<file path="src/rtl/user_wr_reg.sv">
// Write-side JTAG user data register: LSB-first serial shift-in with a shadowed parallel output and a commit strobe.
// Optional shift-length checking is enabled by defining USER_WR_LEN_CHK_EN.
module user_wr_reg #(
    parameter int               WIDTH   = 8,
    parameter logic [WIDTH-1:0] DEFAULT = '0
) (
    input  logic             DRCK,
    input  logic             RST,
    input  logic             SEL,
    input  logic             FSH,
    input  logic             TDI,
    input  logic             CAPTURE,
    input  logic             SHIFT,
    input  logic             UPDATE,
    output logic             TDO,
    output logic [WIDTH-1:0] PO,
    output logic             UPD_STRB,
    output logic             LEN_ERR
);

    localparam logic [0:0] IDLE  = 1'b0;
    localparam logic [0:0] ARMED = 1'b1;

    logic [0:0]       state;
    logic [WIDTH-1:0] sr;
    logic [WIDTH-1:0] po_q;
    logic             strb;
    logic             act;
    logic             do_cap;
    logic             do_shift;
    logic             do_upd;
    logic             len_ok;
    logic             commit;

    // CAPTURE outranks SHIFT, which outranks UPDATE; UPDATE only counts while ARMED.
    assign act      = SEL & FSH;
    assign do_cap   = act & CAPTURE;
    assign do_shift = act & ~CAPTURE & SHIFT;
    assign do_upd   = act & ~CAPTURE & ~SHIFT & UPDATE & (state == ARMED);
    assign commit   = do_upd & len_ok;

`ifdef USER_WR_LEN_CHK_EN
    localparam int            CW       = $clog2(WIDTH + 2);
    localparam logic [CW-1:0] CNT_MAX  = CW'(WIDTH + 1);
    localparam logic [CW-1:0] CNT_FULL = CW'(WIDTH);

    logic [CW-1:0] cnt;
    logic          len_err;

    // Saturating at WIDTH+1 keeps any over-length shift distinguishable from an exact one.
    always_ff @(posedge DRCK or posedge RST) begin
        if (RST) begin
            cnt <= '0;
        end else if (do_cap) begin
            cnt <= '0;
        end else if (do_shift && (cnt != CNT_MAX)) begin
            cnt <= cnt + 1'b1;
        end
    end

    always_ff @(posedge DRCK or posedge RST) begin
        if (RST) begin
            len_err <= 1'b0;
        end else if (do_cap) begin
            len_err <= 1'b0;
        end else if (do_upd && !len_ok) begin
            len_err <= 1'b1;
        end
    end

    assign len_ok  = (cnt == CNT_FULL);
    assign LEN_ERR = len_err;
`else
    assign len_ok  = 1'b1;
    assign LEN_ERR = 1'b0;
`endif

    always_ff @(posedge DRCK or posedge RST) begin
        if (RST) begin
            state <= IDLE;
        end else if (do_cap) begin
            state <= ARMED;
        end else if (do_upd) begin
            state <= IDLE;
        end
    end

    // Capture loads the committed word so it shifts back out for read-back.
    always_ff @(posedge DRCK or posedge RST) begin
        if (RST) begin
            sr <= '0;
        end else if (do_cap) begin
            sr <= po_q;
        end else if (do_shift) begin
            sr <= {TDI, sr[WIDTH-1:1]};
        end
    end

    always_ff @(posedge DRCK or posedge RST) begin
        if (RST) begin
            po_q <= DEFAULT;
        end else if (commit) begin
            po_q <= sr;
        end
    end

    // The strobe is a single-cycle pulse and drops even if the chain goes inactive.
    always_ff @(posedge DRCK or posedge RST) begin
        if (RST) begin
            strb <= 1'b0;
        end else begin
            strb <= commit;
        end
    end

    assign TDO      = act & sr[0];
    assign PO       = po_q;
    assign UPD_STRB = strb;

endmodule

</file>
<file path="config.mk">
export PLATFORM = ihp-sg13g2
export DESIGN_NAME = user_wr_reg
export DESIGN_NICKNAME = d
export VERILOG_FILES = /design/src/rtl/user_wr_reg.sv
export SDC_FILE = /design/constraint.sdc
export NUM_CORES = 1
export LEC_CHECK = 0
export ABC_AREA = 0
export BUFFER_PORTS_ARGS = -buffer_cell sg13g2_buf_2
export CORE_AREA = 17 17 80 83
export CTS_CLUSTER_DIAMETER = 80
export DETAILED_ROUTE_END_ITERATION = 6
export DIE_AREA = 0 0 97 100
export PLACE_DENSITY = 0.66
export SYNTH_ARGS = -nofsm -noshare
export SYNTH_HDL_FRONTEND = slang
export SYNTH_SLANG_ARGS = --single-unit
</file>
<file path="constraint.sdc">
create_clock -name DRCK -period 1 [get_ports DRCK]
set_input_delay 0.1 -clock DRCK [delete_from_list [all_inputs] [get_ports DRCK]]
set_output_delay 0.1 -clock DRCK [all_outputs]
set_load 0.01 [all_outputs]
</file>
# After elaboration in Yosys (flattened, before gate mapping)
# Cells that the tools add are included.
totals:
  ff_bits: 18
  input_bits: 8
  output_inout_bits: 11
  elab_cells: 20
classes:
  muxes: 4
  bitwise_logic: 10
  n_reduce_logical: 2
ops:
  columns: ["cell", "count"]
  rows:
  - ["$mux W8", 2]
  - ["$and A1 B1 Y1", 8]
  - ["$reduce_bool A2 Y1", 2]
  - ["$mux W1", 2]
  - ["$not A1 Y1", 2]

# Depth between registers and ports, before layout
# Gate-level depths: netlist (run 1).
logic_depth:
  depth_word: 7
  ltp_mapped: 4
  ltp_nobuf: 3

# Worst setup path after synthesis (run 1)
# OpenSTA, ideal clock, no wires.
synth_timing:
  kind: "register to register"
  start: "register state"
  end: "register po_q[0], in the netlist PO[0]"
  setup_time_ps: 122
  arrival_time_ps: 644
  required_time_ps: 878
  setup_slack_ps: 235
  path_stages_with_launch: 5
  n_path_buf: 1
  period_less_slack_ps: 765
  cell_sequence: "dfrbpq_1 -> nand2_1 -> nor4_2 -> buf_8 -> mux2_1"
synth_via:
  elab_chain_cells: 1
synth_lines:
  columns: ["item", "line_no", "source"]
  rows:
  - ["from (decl)", "24", "logic [0:0] state;"]
  - ["from (signal assigned)", "80", "state <= IDLE;"]
  - ["from (signal assigned)", "82", "state <= ARMED;"]
  - ["from (signal assigned)", "84", "state <= IDLE;"]
  - ["$and A1 B1 Y1", "39", "assign do_upd = act & ~CAPTURE & ~SHIFT & UPDATE & (state == ARMED);"]
  - ["named net commit", "33", "logic commit;"]
  - ["to (signal assigned)", "103", "po_q <= sr;"]
  - ["to (decl)", "26", "logic [WIDTH-1:0] po_q;"]
# The timed path passes the listed nets, and every way through them passes these cells.
# A chain may end at the register's enable or synchronous reset.

# Worst setup path in the final report (run 1)
layout_timing:
  start: "register state"
  end: "register po_q[0], in the netlist PO[0]"
layout_via:
  elab_chain_cells: 1
layout_lines:
  columns: ["item", "line_no"]
  rows:
  - ["$and A1 B1 Y1", "39"]
# Every way passes these cells.

==> results of run 1 <==
## per-layer routing
metal	vias up	share of wire	GRT usage
Metal5	-	0	0
Metal4	0	0	0
Metal3	0	0.44	0.0596
Metal2	254	0.56	0.111
Metal1	304	-	-
## critical path, delay by kind of cell, from the launching register on
kind / cells / cell delay (ns)
mux: 1 / 0.20
simple gates: 2 / 0.20
flops: 1 / 0.20
buf+inv: 1 / 0.19
## sequential cells by signal, indices dropped and copies added (netlist names)
signal	cells
UPD_STRB	1
sr	8
PO	8
state	1
## per-stage QoR
step,power [mW],instances,worst slack (ns)
5_1_grt,1.44,92,0.0317
6_report,1.39,92,0.110
4_1_cts,1.40,92,0.113
3_3_place_gp,1.14,85,0.147
3_5_place_dp,1.15,85,0.126
2_1_floorplan,1.10,65,0.235
## cells by family (layout without fill, tap and decap cells)
group | Yosys count | in the layout | share of synthesized area
other | 1 | 1 | 0.00511
AO/OA/AOI/OAI | 25 | 25 | 0.170
flip-flops | 18 | 18 | 0.621
buffers and inverters | 6 | 33 | 0.0422
AND/OR/NAND/NOR | 7 | 7 | 0.0600
multiplexers | 8 | 8 | 0.102
## final cells by class
| cell class | instances | area [sq um] | share of cell area |
|---|---|---|---|
| tie | 1 | 7.26 | 0.00444 |
| clock inverter | 2 | 10.9 | 0.00667 |
| timing repair buffer | 24 | 205 | 0.126 |
| inverter | 2 | 10.9 | 0.00667 |
| multi-input combinational | 40 | 472 | 0.289 |
| clock buffer | 5 | 45.4 | 0.0278 |
| sequential | 18 | 882 | 0.540 |
## cells in the final DEF, fill, tap and decap left out
cell type and count:
nand2_1 1, o21ai_1 17, nand3_1 1, nand2_2 1, nor2_2 1, buf_1 7, dfrbpq_1 18, a22oi_1 8
buf_2 22, and3_1 1, mux2_1 8, nor4_2 1, nor2b_2 1, inv_1 4, tielo 1
## Yosys cell counts
library cell   n
buf_8          1
o21ai_1       17
and3_1         1
nand2_2        1
buf_2          2
mux2_1         8
nor2b_2        1
buf_1          1
tielo          1
nand2_1        1
a22oi_1        8
nor2_2         1
nor4_2         1
inv_1          2
nand3_1        1
dfrbpq_1      18
## path summary, 6_finish.rpt
path	slack, ns	from	cells past startpoint	endpoint
worst max-delay path	0.11	state	4	PO[0]
worst min register to register	0.32	sr[6]	2	sr[6]
min in group asynchronous	0.16	RST	2	PO[5]
worst min-delay path	0.11	SEL	3	state
worst max register to register	0.11	state	4	PO[0]
max in group asynchronous	0.54	RST	3	sr[3]
## power groups by stage
stage	clock network, mW	logic [mW]	registers (mW)
after detailed placement	0	0.0922	1.05
after floorplan	0	0.0521	1.05
after CTS	0.269	0.0933	1.04
after global placement	0	0.0903	1.05
final	0.258	0.0919	1.04
after global routing	0.299	0.104	1.04
==> metrics.cfg, run 1 <==
[placement]
hpwl_mm = 1.86
io_buffers = 17
postPlaceCellArea_sq_um = 1580
gp_congestion = 0.454

[pwr]
p_per_area_nw_per_um2 = 850
share_comb_of_total_power = 0.066
p_leak_nw = 141
p_seq_frac = 0.748
switchingPower_mw = 0.223
p_int_mw = 1.16
clockPowerShare = 0.186
swShare = 0.161
peakVddDrop_mv = 3.75

[worst_setup_path]
crit_chain = nand2_1 -> nor4_2 -> buf_1 -> mux2_1
crit_path_max_fanout = 5
worstPathRequired_ns = 1.07
startpoint_type = flip-flop
cp.arrival_ns = 0.96
setup.worst_path.end_class = flip-flop
slowest_delay_ns = 0.20
criticalPathCategory = reg -> reg
cp_slowest_cell = dfrbpq_1

[detailed_routing]
drc = 0
drt_first_iter_violations = 34
drtPass1Iterations = 4
ant_nets = 0
dr_wl_metal4_microns = 0
detail_route.wl_per_cell_microns = 26.5
dr_total_vias = 558
drt_wl_total_mm = 2.44
avgViaCountPerCell = 6.07
metal2_length_mm = 1.36
wl_metal3_mm = 1.08

[synth]
syn_nets = 73
syn_area_sq_um = 1420
synth_top_area_cell = dfrbpq_1
yosys-top-cells-area = dfrbpq_1, o21ai_1, mux2_1, a22oi_1, buf_8
yosysSeqAreaShare = 0.621
yosys_register_bits = 18
yosysUniqueCellTypes = 16
avgSynthCellArea_sq_um = 21.9
yosysTopAreaCellShare = 0.621
syn-instance-count = 65
yosys_warnings = 1

[timing]
fin_crit_sh = 0.890
worstMarginPinSlew_ns = 0.227
setup_tns_ns = 0
rsz0062_at_grt = no
timing.hold.ws_ns = 0.114
drv_fanout = 0
slew_headroom = 0.909
skew_ns = 0.00294
final_max_slew_viol_count = 0
layout_min_cycle_time_ns = 0.890
max_freq_mhz = 1120
final_hold_viol_count = 0
setup_viol = 0

[cells_and_area]
design_area_sq_um = 1630
syn_to_final_growth_pct = 14.9
fillCellCount = 233
final_nets = 100
drive_above_1_share = 0.283
antennaDiodeCount = 0
utilization = 0.433

[floorplan]
die_w_microns = 97
fp.dieArea_sq_um = 9700
die_y_microns = 100
rows = 16
io_pins = 19
start_util = 0.376
core-area_sq_um = 3770
tap-cell-count = 0

[clocking]
cts_buffer_depth = 2
cts_resized = 0
clk_latency_ns = 0.18
cts_buffers = 5
clk_pin_slew_ns = 0.05
ctsHtreeMaxLevel = 2
cts_tree = built
cts_sinks = 18
root_buffer = buf_2
holdBufCountCts = 0
cts_setup_buffers = 0

[flow_run]
cap_violations = 0

[min_path]
hold_class = in -> reg

[grt]
grt_pass1_wl_mm = 3.99
grt_overflow = 0
antenna_found_initial = 0
grtUsageTotal = 0.0407
grt_pass1_vias = 623
grt_max_degree = 9

[run_status]
status = finished clean

Power figures use the tool's default switching activity.
==> run 2, diff against run 1 <==
--- a/config.mk
+++ b/config.mk
@@ -11,7 +11,7 @@
 export CTS_CLUSTER_DIAMETER = 80
 export DETAILED_ROUTE_END_ITERATION = 6
 export DIE_AREA = 0 0 97 100
-export PLACE_DENSITY = 0.66
+export PLACE_DENSITY_LB_ADDON = 0.08
 export SYNTH_ARGS = -nofsm -noshare
 export SYNTH_HDL_FRONTEND = slang
 export SYNTH_SLANG_ARGS = --single-unit
==> run 2 against run 1 <==
Compared with the run above: combinational power up 2%; sequential power about the same; critical path depth unchanged; first-iteration DRC count up 38%; fmax up 3.3%; clock power up 3%; power up 0.63%; worst setup slack better by 0.028 ns; sequential cell count unchanged; critical endpoint is now PO[2]; largest cell class unchanged.
==> metrics.cfg, run 2 (synthesized netlist as in run 1, its figures left out) <==
[pwr]
peakVddDrop_mv = 2.43  ; -35%
p_per_area_nw_per_um2 = 845  ; -0.59%
p_leak_nw = 140  ; -0.88%
finalPower_mw = 1.40  ; +0.63%

[worst_setup_path]
setup.worst_path.end_class = flip-flop
crit_path_max_fanout = 6  ; +1
startpoint_type = flip-flop
r2r_cells = 4  ; unchanged
cp.arrival_ns = 0.94  ; -0.02 ns
criticalPathCategory = reg -> reg
worstPathRequired_ns = 1.08  ; about the same

[cells_and_area]
final_nets = 100  ; unchanged
syn_to_final_growth_pct = 16.3
layout.cells.non_filler = 92  ; unchanged
antennaDiodeCount = 0  ; unchanged
final_common_cell = buf_2
final_cell_mix = buf_2, dfrbpq_1, o21ai_1
drive_above_1_share = 0.315  ; +0.0326
fillCellCount = 232  ; -0.43%
design_area_sq_um = 1650  ; +1.2%

[placement]
io_buffers = 17  ; unchanged
dpl.cell_count = 85  ; unchanged
hpwl_mm = 1.76  ; -5.4%
gp_congestion = 0.454  ; about the same
postPlaceCellArea_sq_um = 1600  ; +1.3%

[clocking]
cts_buffer_depth = 2  ; unchanged
ctsHtreeMaxLevel = 2  ; unchanged
cts_sinks = 18  ; unchanged
cts_resized = 0  ; unchanged
clk_latency_ns = 0.19  ; about the same
clk_pin_slew_ns = 0.06  ; about the same
holdBufCountCts = 0  ; unchanged
root_buffer = buf_2
cts_tree = built
cts_buffers = 5  ; unchanged
cts_setup_buffers = 0  ; unchanged

[grt]
grt_pass1_vias = 610  ; -2.1%
grtUsageTotal = 0.0390  ; -0.00167
grt_overflow = 0  ; unchanged
grt_pass1_wl_mm = 3.79  ; -4.9%
antenna_found_initial = 0  ; unchanged
grt_max_degree = 9  ; unchanged

[detailed_routing]
detail_route.wl_per_cell_microns = 26.1  ; -1.3%
drc = 0  ; unchanged
drt_wl_total_mm = 2.41  ; -1.3%
avgViaCountPerCell = 6.17  ; +1.8%
dr_total_vias = 568  ; +1.8%
ant_nets = 0  ; unchanged
dr_wl_metal4_microns = 11  ; +11 microns
metal2_length_mm = 1.15  ; -15%
drt_first_iter_violations = 47  ; +38%
wl_metal3_mm = 1.24  ; +15%
drtPass1Iterations = 2  ; -2

[floorplan]
rows = 16  ; unchanged
die_y_microns = 100  ; unchanged
start_util = 0.376  ; unchanged
io_pins = 19  ; unchanged
tap-cell-count = 0  ; unchanged
die_w_microns = 97  ; unchanged
fp.dieArea_sq_um = 9700  ; unchanged
core-area_sq_um = 3770  ; unchanged

[timing]
drv_fanout = 0  ; unchanged
setup_tns_ns = 0  ; unchanged
max_freq_mhz = 1160  ; +3.3%
slew_headroom = 0.907  ; -0.00257
rsz0062_at_grt = no
final_max_slew_viol_count = 0  ; unchanged
final_hold_viol_count = 0  ; unchanged
layout_min_cycle_time_ns = 0.862  ; -0.0281 ns
worstMarginPinSlew_ns = 0.234  ; +0.00644 ns
timing.hold.ws_ns = 0.0879  ; -0.0258 ns
setup_viol = 0  ; unchanged
skew_ns = 0.00401  ; +0.00106 ns
fin_crit_sh = 0.862  ; -0.0281

[min_path]
hold_class = in -> reg
worstHoldPathCells = 3  ; unchanged

[run_status]
status = finished clean

[flow_run]
cap_violations = 0  ; unchanged

run 2: critical path, cell delays in order, from the launching register on:
cell and delay [ns]:
dfrbpq_1 0.20, nand2_1 0.07, nor4_2 0.13, buf_2 0.17
mux2_1 0.18
run 2: cell type report:
| cell class | instances | area (sq um) | area share |
|---|---|---|---|
| inverter | 2 | 10.9 | 0.00659 |
| sequential | 18 | 882 | 0.533 |
| clock inverter | 2 | 10.9 | 0.00659 |
| multi-input combinational | 40 | 472 | 0.285 |
| timing repair buffer | 24 | 225 | 0.136 |
| tie | 1 | 7.26 | 0.00439 |
| clock buffer | 5 | 45.4 | 0.0274 |
run 2: worst paths after layout:
path                       slack, ns    end   from
min reg2reg                     0.31  state  state
max reg2reg                     0.14  PO[2]  state
max                             0.14  PO[2]  state
min                             0.09  state    SEL
max in group asynchronous       0.54  PO[4]    RST
min in group asynchronous       0.30  sr[1]    RST
run 2: power by group:
part           switching (mW)  internal (mW)  total [mW]
logic                  0.0509         0.0427      0.0936
clock network           0.159          0.105       0.265
registers              0.0185           1.02        1.04
run 2: through the flow:
step                utilization  setup WS [ns]
floorplan                     -          0.235
global placement          0.423          0.139
detailed placement        0.423          0.155
CTS                       0.438          0.132
global route              0.438         0.0643
finish                    0.438          0.138
run 2: per-layer routing:
layer   share of wire  track usage
Metal3           0.52       0.0676
Metal4         0.0046            0
Metal5              0            0
Metal2           0.48       0.0916
==> run 3, diff against run 2 <==
--- a/config.mk
+++ b/config.mk
@@ -12,6 +12,7 @@
 export DETAILED_ROUTE_END_ITERATION = 6
 export DIE_AREA = 0 0 97 100
 export PLACE_DENSITY_LB_ADDON = 0.08
+export REMOVE_ABC_BUFFERS = 1
 export SYNTH_ARGS = -nofsm -noshare
 export SYNTH_HDL_FRONTEND = slang
 export SYNTH_SLANG_ARGS = --single-unit
==> run 3 against run 2 <==
Compared with the run above: sequential power hardly changed; highest routed layer unchanged; final area is 0.77% lower; wire length grew 1.9%.
==> metrics.cfg, run 3 (synthesized netlist as in run 1, its figures left out) <==
[grt]
grtUsageTotal = 0.0411  ; +0.00212
grt_pass1_wl_mm = 3.96  ; +4.4%
antenna_found_initial = 0  ; unchanged
grt_pass1_vias = 619  ; +1.5%
grt_overflow = 0  ; unchanged
grt_max_degree = 9  ; unchanged

[clocking]
cts_resized = 0  ; unchanged
clk_latency_ns = 0.19  ; about the same
root_buffer = buf_2
cts_tree = built
clk_pin_slew_ns = 0.06  ; about the same
cts_sinks = 18  ; unchanged
holdBufCountCts = 0  ; unchanged
ctsHtreeMaxLevel = 2  ; unchanged
cts_setup_buffers = 0  ; unchanged
cts_buffers = 5  ; unchanged
cts_buffer_depth = 2  ; unchanged

[worst_setup_path]
worstPathRequired_ns = 1.08  ; about the same
startpoint_type = flip-flop
setup.worst_path.end_class = flip-flop
criticalPathCategory = reg -> reg
crit_path_max_fanout = 5  ; -1
cp.arrival_ns = 0.97  ; +0.03 ns

[timing]
max_freq_mhz = 1120  ; -3.2%
drv_fanout = 0  ; unchanged
final_max_slew_viol_count = 0  ; unchanged
fin_ws_ns = 0.110  ; -0.0287 ns
layout_min_cycle_time_ns = 0.890  ; +0.0287 ns
skew_ns = 0.00789  ; +0.00388 ns
slew_headroom = 0.925  ; +0.0183
final_hold_viol_count = 0  ; unchanged
setup_tns_ns = 0  ; unchanged
fin_crit_sh = 0.890  ; +0.0287
timing.hold.ws_ns = 0.0949  ; +0.00700 ns
setup_viol = 0  ; unchanged
rsz0062_at_grt = no
worstMarginPinSlew_ns = 0.188  ; -0.0459 ns

[floorplan]
core-area_sq_um = 3770  ; unchanged
fp.dieArea_sq_um = 9700  ; unchanged
die_w_microns = 97  ; unchanged
die_y_microns = 100  ; unchanged
io_pins = 19  ; unchanged
start_util = 0.376  ; unchanged
tap-cell-count = 0  ; unchanged
rows = 16  ; unchanged

[placement]
gp_congestion = 0.455  ; +0.11%
dp_slack_ns = 0.0960  ; -0.0585 ns
dpl.cell_count = 86  ; +1.2%
hpwl_mm = 1.85  ; +4.7%
io_buffers = 17  ; unchanged

[pwr]
p_per_area_nw_per_um2 = 851  ; +0.67%
clockPowerShare = 0.190  ; about the same
share_comb_of_total_power = 0.066  ; about the same
finalPower_mw = 1.40  ; -0.11%
p_leak_nw = 140  ; +0.40%
swShare = 0.165  ; +0.00145
peakVddDrop_mv = 4.26  ; +75%
p_int_mw = 1.16  ; -0.28%
switchingPower_mw = 0.230  ; +0.78%
p_seq_frac = 0.745  ; +0.002

[detailed_routing]
avgViaCountPerCell = 5.97  ; -3.3%
drt_first_iter_violations = 57  ; +21%
ant_nets = 0  ; unchanged
detail_route.wl_per_cell_microns = 26.3  ; +0.78%
dr_total_vias = 555  ; -2.3%
drt_wl_total_mm = 2.45  ; +1.9%
drc = 0  ; unchanged
drtPass1Iterations = 3  ; +1

[cells_and_area]
seq_area_sq_um = 882  ; unchanged
layout.cells.non_filler = 93  ; +1.1%
final_cell_mix = buf_2, dfrbpq_1, o21ai_1
final_common_cell = buf_2
antennaDiodeCount = 0  ; unchanged
fillCellCount = 233  ; +0.43%
drive_above_1_share = 0.280  ; -0.0356
multi_input_area_sq_um = 472  ; unchanged
syn_to_final_growth_pct = 15.5
final_nets = 101  ; +1.0%

[run_status]
status = finished clean

[min_path]
hold_class = in -> reg

[flow_run]
cap_violations = 0  ; unchanged

-- run 3: path summary, 6_finish.rpt --
path | to | slack (ns) | start | cells after the start
setup / recovery | PO[0] | 0.11 | state | 4
hold / removal | state | 0.09 | SEL | 3
setup reg to reg | PO[0] | 0.11 | state | 4
hold reg to reg | state | 0.30 | state | 2
max in group asynchronous | state | 0.51 | RST | 3
min in group asynchronous | sr[7] | 0.25 | RST | 2
-- run 3: metrics by stage --
step | instance area (sq um) | utilization
after floorplan | 1370 | -
after global placement | 1580 | 0.420
after detailed placement | 1580 | 0.420
after CTS | 1640 | 0.435
after global routing | 1640 | 0.435
final | 1640 | 0.435
-- run 3: critical path, stage by stage (launching register included) --
cell and delay [ns]:
dfrbpq_1 0.19, nand2_1 0.07, nor4_2 0.13, buf_1 0.19
mux2_1 0.20
-- run 3: area by class of cell --
class / instances / share of cell area
clock buffer: 5 / 0.0277
clock inverter: 2 / 0.00664
inverter: 2 / 0.00664
multi-input combinational: 40 / 0.288
sequential: 18 / 0.538
tie: 1 / 0.00442
timing repair buffer: 25 / 0.129
-- run 3: metal layers --
layer / global-route usage / vias to the layer above / wire, microns
Metal5: 0 / - / 0
Metal4: 0 / 0 / 2
Metal3: 0.0665 / 2 / 1150
Metal2: 0.103 / 248 / 1300
Metal1: - / 305 / -
-- run 3: power groups by stage --
stage	Combinational, mW	Clock (mW)	Sequential [mW]
2_1_floorplan	0.0453	0	1.05
3_3_place_gp	0.0924	0	1.06
5_1_grt	0.104	0.300	1.04
3_5_place_dp	0.0921	0	1.06
4_1_cts	0.0940	0.267	1.04
6_report	0.0918	0.265	1.04
